**config.mk**
```make
export PLATFORM = asap7
export DESIGN_NAME = pipe_hazard_ctrl
export DESIGN_NICKNAME = d
export VERILOG_FILES = /design/src/rtl/pipe_hazard_ctrl.sv
export SDC_FILE = /design/constraint.sdc
export NUM_CORES = 1
export LEC_CHECK = 0
export BUFFER_PORTS_ARGS = -buffer_cell BUFx3_ASAP7_75t_R
export CAP_MARGIN = 5
export CORE_ASPECT_RATIO = 1.75
export CORE_MARGIN = 1
export CORE_UTILIZATION = 47
export CORNER = TC
export DETAILED_ROUTE_END_ITERATION = 7
export GPL_TIMING_DRIVEN = 0
export PLACE_DENSITY = 0.83
export RECOVER_POWER = 25
export SLEW_MARGIN = 40
export SYNTH_ARGS = -nofsm -noshare
export SYNTH_HDL_FRONTEND = slang
export SYNTH_SLANG_ARGS = --single-unit
```
**constraint.sdc**
```tcl
# times in ps, capacitances in fF
create_clock -name clk -period 390 [get_ports clk]
set_clock_uncertainty 5 [all_clocks]
set_input_delay 39 -clock clk [delete_from_list [all_inputs] [get_ports clk]]
set_output_delay 39 -clock clk [all_outputs]
set_load 2 [all_outputs]
```
**src/rtl/pipe_hazard_ctrl.sv**
```systemverilog
// Pipeline hazard controller: EX operand forwarding, load-use stall, branch/jump
// flush, SYSCALL drain-and-halt sequencing, plus saturating stall/flush counters.
module pipe_hazard_ctrl (
  input  logic        clk,
  input  logic        rst,
  input  logic [4:0]  id_rs,
  input  logic [4:0]  id_rt,
  input  logic        id_use_rs,
  input  logic        id_use_rt,
  input  logic        id_syscall,
  input  logic        id_jmp,
  input  logic [4:0]  ex_rs,
  input  logic [4:0]  ex_rt,
  input  logic [4:0]  ex_rd,
  input  logic        ex_regwrite,
  input  logic        ex_memtoreg,
  input  logic [4:0]  mem_rd,
  input  logic [4:0]  wb_rd,
  input  logic        mem_regwrite,
  input  logic        wb_regwrite,
  input  logic        ex_branch_taken,
  input  logic        go,
  output logic [1:0]  fwd_a,
  output logic [1:0]  fwd_b,
  output logic        pc_en,
  output logic        ifid_en,
  output logic        ifid_flush,
  output logic        idex_flush,
  output logic        halted,
  output logic [15:0] stall_cnt,
  output logic [15:0] flush_cnt
);

  typedef enum logic [1:0] {RUN = 2'd0, DRAIN = 2'd1, HALT = 2'd2} state_t;

  state_t      r_state, w_state_nxt;
  logic [1:0]  r_dcnt, w_dcnt_nxt;
  logic [15:0] r_stall_cnt, r_flush_cnt;
  logic        w_lu, w_stall_ev, w_flush_ev;
  logic        w_mem_a, w_wb_a, w_mem_b, w_wb_b;
  logic        w_pc_en, w_ifid_en, w_ifid_flush, w_idex_flush, w_halted;

  // Forwarding is purely combinational; the younger MEM result wins over WB.
  assign w_mem_a = mem_regwrite && (mem_rd != 5'd0) && (mem_rd == ex_rs);
  assign w_wb_a  = wb_regwrite  && (wb_rd  != 5'd0) && (wb_rd  == ex_rs);
  assign w_mem_b = mem_regwrite && (mem_rd != 5'd0) && (mem_rd == ex_rt);
  assign w_wb_b  = wb_regwrite  && (wb_rd  != 5'd0) && (wb_rd  == ex_rt);
  assign fwd_a   = w_mem_a ? 2'd1 : (w_wb_a ? 2'd2 : 2'd0);
  assign fwd_b   = w_mem_b ? 2'd1 : (w_wb_b ? 2'd2 : 2'd0);

  assign w_lu = ex_regwrite && ex_memtoreg && (ex_rd != 5'd0) &&
                ((id_use_rs && (id_rs == ex_rd)) || (id_use_rt && (id_rt == ex_rd)));

  always_comb begin
    w_state_nxt  = r_state;
    w_dcnt_nxt   = r_dcnt;
    w_pc_en      = 1'b1;
    w_ifid_en    = 1'b1;
    w_ifid_flush = 1'b0;
    w_idex_flush = 1'b0;
    w_halted     = 1'b0;
    w_stall_ev   = 1'b0;
    w_flush_ev   = 1'b0;
    case (r_state)
      RUN: begin
        if (ex_branch_taken) begin
          w_ifid_flush = 1'b1;
          w_idex_flush = 1'b1;
          w_flush_ev   = 1'b1;
        end else if (w_lu) begin
          // Jump/syscall in ID wait behind the bubble and re-present next cycle.
          w_pc_en      = 1'b0;
          w_ifid_en    = 1'b0;
          w_idex_flush = 1'b1;
          w_stall_ev   = 1'b1;
        end else if (id_jmp) begin
          w_ifid_flush = 1'b1;
          w_flush_ev   = 1'b1;
        end else if (id_syscall) begin
          w_pc_en      = 1'b0;
          w_ifid_en    = 1'b0;
          w_idex_flush = 1'b1;
          w_state_nxt  = DRAIN;
          w_dcnt_nxt   = 2'd2;
        end
      end
      DRAIN: begin
        w_pc_en      = 1'b0;
        w_ifid_en    = 1'b0;
        w_idex_flush = 1'b1;
        if (r_dcnt == 2'd0) w_state_nxt = HALT;
        else                w_dcnt_nxt  = r_dcnt - 2'd1;
      end
      HALT: begin
        w_halted     = 1'b1;
        w_pc_en      = 1'b0;
        w_ifid_en    = 1'b0;
        w_idex_flush = 1'b1;
        if (go) begin
          // Fetch resumes past the SYSCALL, which is dropped from IF/ID.
          w_pc_en      = 1'b1;
          w_ifid_en    = 1'b1;
          w_ifid_flush = 1'b1;
          w_state_nxt  = RUN;
        end
      end
      default: begin
        w_state_nxt = RUN;
        w_dcnt_nxt  = 2'd0;
      end
    endcase
  end

  always_ff @(posedge clk or posedge rst) begin
    if (rst) begin
      r_state     <= RUN;
      r_dcnt      <= 2'd0;
      r_stall_cnt <= 16'd0;
      r_flush_cnt <= 16'd0;
    end else begin
      r_state <= w_state_nxt;
      r_dcnt  <= w_dcnt_nxt;
      if (w_stall_ev && (r_stall_cnt != 16'hFFFF)) r_stall_cnt <= r_stall_cnt + 16'd1;
      if (w_flush_ev && (r_flush_cnt != 16'hFFFF)) r_flush_cnt <= r_flush_cnt + 16'd1;
    end
  end

  // Reset overrides the control outputs so the pipe free-runs cleanly while held.
  assign pc_en      = rst | w_pc_en;
  assign ifid_en    = rst | w_ifid_en;
  assign ifid_flush = ~rst & w_ifid_flush;
  assign idex_flush = ~rst & w_idex_flush;
  assign halted     = ~rst & w_halted;
  assign stall_cnt  = r_stall_cnt;
  assign flush_cnt  = r_flush_cnt;

endmodule
```
==> results of run 1 <==
==> power groups by stage <==
stage                     clock network (mW)  logic (mW)  registers (mW)
after CTS                             0.0723       0.194           0.131
final                                 0.0708       0.193           0.131
after detailed placement                   0       0.181           0.139
after floorplan                            0       0.129           0.136
after global routing                  0.0753       0.203           0.132
after global placement                     0       0.179           0.139
==> flip-flops by register name, summed over array words and instances (netlist names) <==
signal     cells
flush_cnt     16
stall_cnt     16
r_dcnt         2
r_state        2
==> tightest hold or removal path: stages <==
cell,delay [ps]
BUFx3,13
INVx1,8
AO32x1,25
==> per-stage QoR <==
stage                     TNS [ps]  power (mW)  std cells  hold slack, ps
final                            0      0.3950        462           10.43
after global routing             0      0.4102        462           8.385
after CTS                        0      0.3976        460           8.706
after detailed placement    -35.46      0.3203        449           55.42
after global placement      -28.03      0.3175        449           54.74
after floorplan                  0      0.2648        278           51.49
==> repair_timing <==
item,CTS,global route
setup buffers,3,2
gates cloned,0,0
endpoints found under the setup margin,6,4
pin swaps,0,1
endpoints found under the hold margin,0,0
==> cells by family after synthesis <==
kind of cell | after synthesis
AOI/OAI and AO/OA | 27
DFF | 36
buffers and inverters | 50
and+or+nand+nor | 78
other | 1
xor gates and xnor gates | 51
==> cell usage in the layout (no fill, tap or decap), types with 3 or more instances in the layout <==
cell type and n:
OR5x2 4, XNOR2x2 46, NAND2x1 5, OR5x1 3
XNOR2x1 5, OR4x1 12, AND4x1 4, OR2x2 6
AND3x1 7, AND2x2 9, INVx1 43, BUFx4 5
NOR2x1 8, AO32x1 3, OR3x1 12, OA211x2 3
OAI21x1 3, BUFx2 9, OA21x2 7, BUFx3 91
AO21x1 5, TIEHIx1 36, DFFASRHQNx1 36, NOR3x1 3
==> layout make-up <==
class	count	share of cell area
inverter	43	0.03920
tap	84	0.05105
sequential	36	0.2844
buffer	7	0.01215
tie	36	0.03282
clock buffer	8	0.01732
timing repair buffer	92	0.1674
multi-input combinational	156	0.3956
==> cells in the mapped netlist (4+ instances only) <==
master,count
BUFx2,6
AO21x1,5
AND3x1,7
AND4x1,4
NOR2x1,8
OA21x2,7
INVx1,43
OR4x1,12
NAND2x1,5
DFFASRHQNx1,36
XNOR2x2,46
XNOR2x1,5
OR2x2,6
OR3x1,12
AND2x2,9
OR5x2,4
==> how the worst max path moves through the flow <==
stage,slack (ps),cells after the start,start,endpoint
after global placement,-7,7,flush_cnt[2]$_DFFE_PP0P_,flush_cnt[7]$_DFFE_PP0P_
final,14,7,flush_cnt[3]$_DFFE_PP0P_,flush_cnt[7]$_DFFE_PP0P_
after detailed placement,-10,7,flush_cnt[1]$_DFFE_PP0P_,flush_cnt[7]$_DFFE_PP0P_
after CTS,5,7,flush_cnt[3]$_DFFE_PP0P_,flush_cnt[7]$_DFFE_PP0P_
after global routing,7,7,flush_cnt[3]$_DFFE_PP0P_,flush_cnt[7]$_DFFE_PP0P_
after floorplan,12,7,flush_cnt[2]$_DFFE_PP0P_,flush_cnt[3]$_DFFE_PP0P_
==> metal layers <==
metal	vias up	track usage	share of wire
M4	51	0.04187	0.12
M2	1408	0.1371	0.28
M7	-	0	0
M6	0	0	0
M3	178	0.1697	0.53
M5	0	0.04375	0.072
M1	1027	-	-
==> run metrics, run 1 <==
Sink Count 36; Top Ports 88; fin area 47.98 sq um; DRT iter0 DRCs 32; Nets 424; reg-to-reg slack, setup between 10 and 15 ps; gr ovfl total 0; fraction of layout cells with a size suffix above 1 0.4894; Startpoint Class flop; Hold Crit Depth 3; CTS root buf BUFx4; compound-cell area share of the yosys netlist 0.08755; status finished, final reports clean; routability congestion estimate 0.5987; Syn Area/Cell 0.1446 sq um; CTS tree done; Worst Path Required 422 ps; Hold Crit Start go; largest family of logic cells by synthesized area XOR/XNOR gates; Final Util 0.6530; dominant synthesized flop cell DFFASRHQNx1; Seq pwr share 0.331; Switch Pwr 0.1402 mW; final worst setup slack 14.17 ps; Internal between 0.2 and 0.3 mW; Residual DRC 0; yosys warns 1; Final HPWL DP 605.4 microns; RR Startpoint flush_cnt[3]$_DFFE_PP0P_; final hold vios 0; Leakage ~40 nW; full die area 114.7 sq um; vias in the first global route approximately 2700; post-synthesis adder-cell area fraction 0; num rows 42; Simple-Gate Fraction of Synth Area 0.2178; DIE HEIGHT 13.44 microns; Setup violations, final 0; worst skew pair latency around 55 ps; CTS H-tree lvls 2; post-place setup slack -10.38 ps; top post-synthesis cells by area DFFASRHQNx1 (39%), XNOR2x2 (21%), INVx1 (5.4%); Cells after Synth 243; HP Class primary input to flop; final period utilization 0.9637; Slew HR 0.03689; Final min period 375.8 ps; Slew Viols, Final 0; Hold Path Sink r_state[1]$_DFFE_PP0P_; M3 WL 373 microns; worst-margin pin slew 308.2 ps; Synth cell types 31; Largest delay share family, worst path simple AND/OR/NAND/NOR gates; overall routing resource usage 0.08021; logic gate share of total power 0.490; Port Buf Inserts 87; Mapped Area 35.14 sq um; CP max stage cell OR5x2; Die X 8.536 microns; Vias 2664; area of the multi-input gates 18.98 sq um; Synth top area share 0.3884; WL final 707 microns; Reg2Reg Depth 7; RSZ-0062 raised after global routing no; FFs w/ async S/R, synth 1.000; XOR/XNOR share of the synthesized area 0.2349; Initial Utilization 0.4782; largest fanout on the critical path 10; cells along the critical path OR5x2 -> OR5x1 -> OR3x2 -> OAI22x1 -> BUFx6f -> OR4x1 -> XNOR2x1; Post-DP Area roughly 47 sq um; M2 wire length 196 microns; CP max stage delay between 60 and 70 ps; DR WL/cell 1.530 microns; worst reg2reg endpoint flush_cnt[7]$_DFFE_PP0P_; Antenna Diode Count 0; register bit count reported by yosys 36; first-pass GRT wire length 1165 microns; # fillers 400; peak supply drop 0.001974 V; CP Buf/Inv Count 1; CP endpoint kind flop; largest net degree at the start of global routing 38; maxcap violations 0; antenna viol nets, final 0; Fmax achieved around 2.7 GHz; CORE AREA 73.48 sq um; hold_buf cts 0; Pre-antenna DRT Iters 3; Area Growth Syn to Fin 36.56%; Crit Path Category flop to flop; register area 13.65 sq um; Clk network pwr share 0.179; Clock Path Buffers 2; P per Cell Area between 8000 and 9000 mW/mm^2; dominant cell type by area after synthesis DFFASRHQNx1; vias per std cell 5.766; register area share after synthesis 0.3884; routed wl M4 slightly below 90 microns; Worst-path clk slew 21 ps; # resized after CTS 0; Num CTS Buffers 5; Arr. time, crit path 407 ps; sw frac 0.3549
Power figures use the tool's default switching activity.
==> inputs of run 2 (changes only) <==
Settings changed: MAX_ROUTING_LAYER set to M5.
==> run metrics, run 2 (synthesis results as in run 1) <==
# resized after CTS 0 (unchanged); final hold vios 0 (unchanged); overall routing resource usage 0.1047 (+0.02452); GR Util M4 0.03395 (-0.007922); # fillers 400 (unchanged); gr ovfl total 0 (unchanged); Seq pwr share 0.332 (about the same); Worst Path Required 422 ps (about the same); Pre-antenna DRT Iters 3 (unchanged); most common cell after layout, fill and taps aside BUFx3; GRT M2 Usage 0.1441 (+0.006978); DIE HEIGHT 13.44 microns (unchanged); Initial Utilization 0.4782 (unchanged); area of the multi-input gates 18.98 sq um (unchanged); RSZ-0062 raised after global routing no; Area Growth Syn to Fin 36.56% (unchanged); Num CTS Buffers 5 (unchanged); fraction of layout cells with a size suffix above 1 0.4894 (unchanged); Slew Viols, Final 0 (unchanged); num rows 42 (unchanged); full die area 114.7 sq um (unchanged); final period utilization 0.9613 (-0.002353); vias per std cell 5.652 (-2.0%); antenna viol nets, final 0 (unchanged); status finished, final reports clean; CTS root buf BUFx4; Top Ports 88 (unchanged); Leakage 39.92 nW (unchanged); Clk network pwr share 0.179 (about the same); logic gate share of total power 0.489 (about the same); CTS tree done; Vias 2611 (-2.0%); Setup violations, final 0 (unchanged); CORE AREA 73.48 sq um (unchanged); WL final 706 microns (-0.14%); DR WL/cell 1.528 microns (-0.14%); Clock Path Buffers 2 (unchanged); DRT iter0 DRCs 40 (+25%); Startpoint Class flop; CP endpoint kind flop; Cells after DPL 449 (unchanged); most frequent cells in the layout BUFx3 (91), XNOR2x2 (46), INVx1 (43), DFFASRHQNx1 (36), TIEHIx1 (36); sw frac 0.3548 (about the same); Arr. time, crit path 407 ps (about the same); maxcap violations 0 (unchanged); HP Class primary input to flop; Post-Layout Cell Count 462 (unchanged); Final min period 374.9 ps (-0.9176 ps); P per Cell Area 8231 mW/mm^2 (about the same); first-pass GRT wire length 1163 microns (-0.17%); Final Util 0.6530 (unchanged); Residual DRC 0 (unchanged); largest net degree at the start of global routing 38 (unchanged); Antenna Diode Count 0 (unchanged); worst skew pair latency 55 ps (about the same); vias in the first global route 2685 (-0.26%); Total Neg Setup Slack 0 ps (unchanged); Crit Path Category flop to flop; Final HPWL DP 605.4 microns (unchanged); grt M3 use 0.1725 (+0.002711); hold_buf cts 0 (unchanged); Worst-path clk slew 20 ps (about the same); routability congestion estimate 0.6358 (+6.2%); worst-margin pin slew 308.2 ps (-0.03614 ps); peak supply drop 0.001968 V (-0.30%); CTS H-tree lvls 2 (unchanged); largest fanout on the critical path 10 (unchanged); Die X 8.536 microns (unchanged); Slew HR 0.03700 (+0.0001129); Switch Pwr 0.1401 mW (about the same); Fmax achieved 2.667 GHz (+0.24%); Port Buf Inserts 87 (unchanged); Nets 424 (unchanged); Sink Count 36 (unchanged); register area 13.65 sq um (unchanged); global routing's busiest layer M3; Internal 0.2548 mW (unchanged)
## run 2: cell counts in the layout (fill, tap and decap cells not counted)
No cell type changed its count.
## run 2: per-stage QoR
stage	hold slack [ps]	total power [mW]	setup slack [ps]	instance area (sq um)
final	10.53	0.3950	15.09	47.98
after global routing	8.385	0.4102	6.793	47.98
after CTS	8.701	0.3976	5.156	47.84
after detailed placement	55.43	0.3203	-10.44	46.74
after global placement	54.75	0.3175	-7.479	46.73
after floorplan	51.49	0.2648	12.27	36.67
## run 2: worst paths after layout
check	from	to	slack [ps]	depth (start not counted)
hold reg to reg	stall_cnt[15]$_DFFE_PP0P_	stall_cnt[15]$_DFFE_PP0P_	56	1
setup / recovery	flush_cnt[3]$_DFFE_PP0P_	flush_cnt[7]$_DFFE_PP0P_	15	7
max in group asynchronous	rst	flush_cnt[14]$_DFFE_PP0P_	266	2
setup reg to reg	flush_cnt[3]$_DFFE_PP0P_	flush_cnt[7]$_DFFE_PP0P_	15	7
hold / removal	go	r_state[1]$_DFFE_PP0P_	11	3
min in group asynchronous	rst	r_dcnt[0]$_DFFE_PP0P_	64	2
## run 2: worst max-delay path, cell delays in order (launching register included)
cell and delay, ps:
DFFASRHQNx1 67, OR5x2 69, OR5x1 62, OR3x2 45
OAI22x1 30, BUFx6f 31, OR4x1 23, XNOR2x1 23
## run 2: final cells by class
class / instances / area share
sequential: 36 / 0.2844
timing repair buffer: 92 / 0.1674
inverter: 43 / 0.03920
tap: 84 / 0.05105
buffer: 7 / 0.01215
tie: 36 / 0.03282
clock buffer: 8 / 0.01732
multi-input combinational: 156 / 0.3956
## run 2: repair_timing
item,CTS,global route
setup buffers,3,2
pin swaps,0,1
endpoints found under the setup margin,6,4
gates cloned,0,0
## run 2: power by group through the flow
stage	sequential (mW)	combinational, mW	clock [mW]
3_5_place_dp	0.139	0.181	0
2_1_floorplan	0.136	0.129	0
5_1_grt	0.132	0.203	0.0753
4_1_cts	0.131	0.194	0.0723
3_3_place_gp	0.139	0.179	0
6_report	0.131	0.193	0.0708
## run 2: routing by layer
metal | vias up | wire length (microns)
M7 | - | 0
M6 | 0 | 0
M5 | 0 | 47
M4 | 45 | 72
M3 | 158 | 376
M2 | 1380 | 210
M1 | 1028 | -
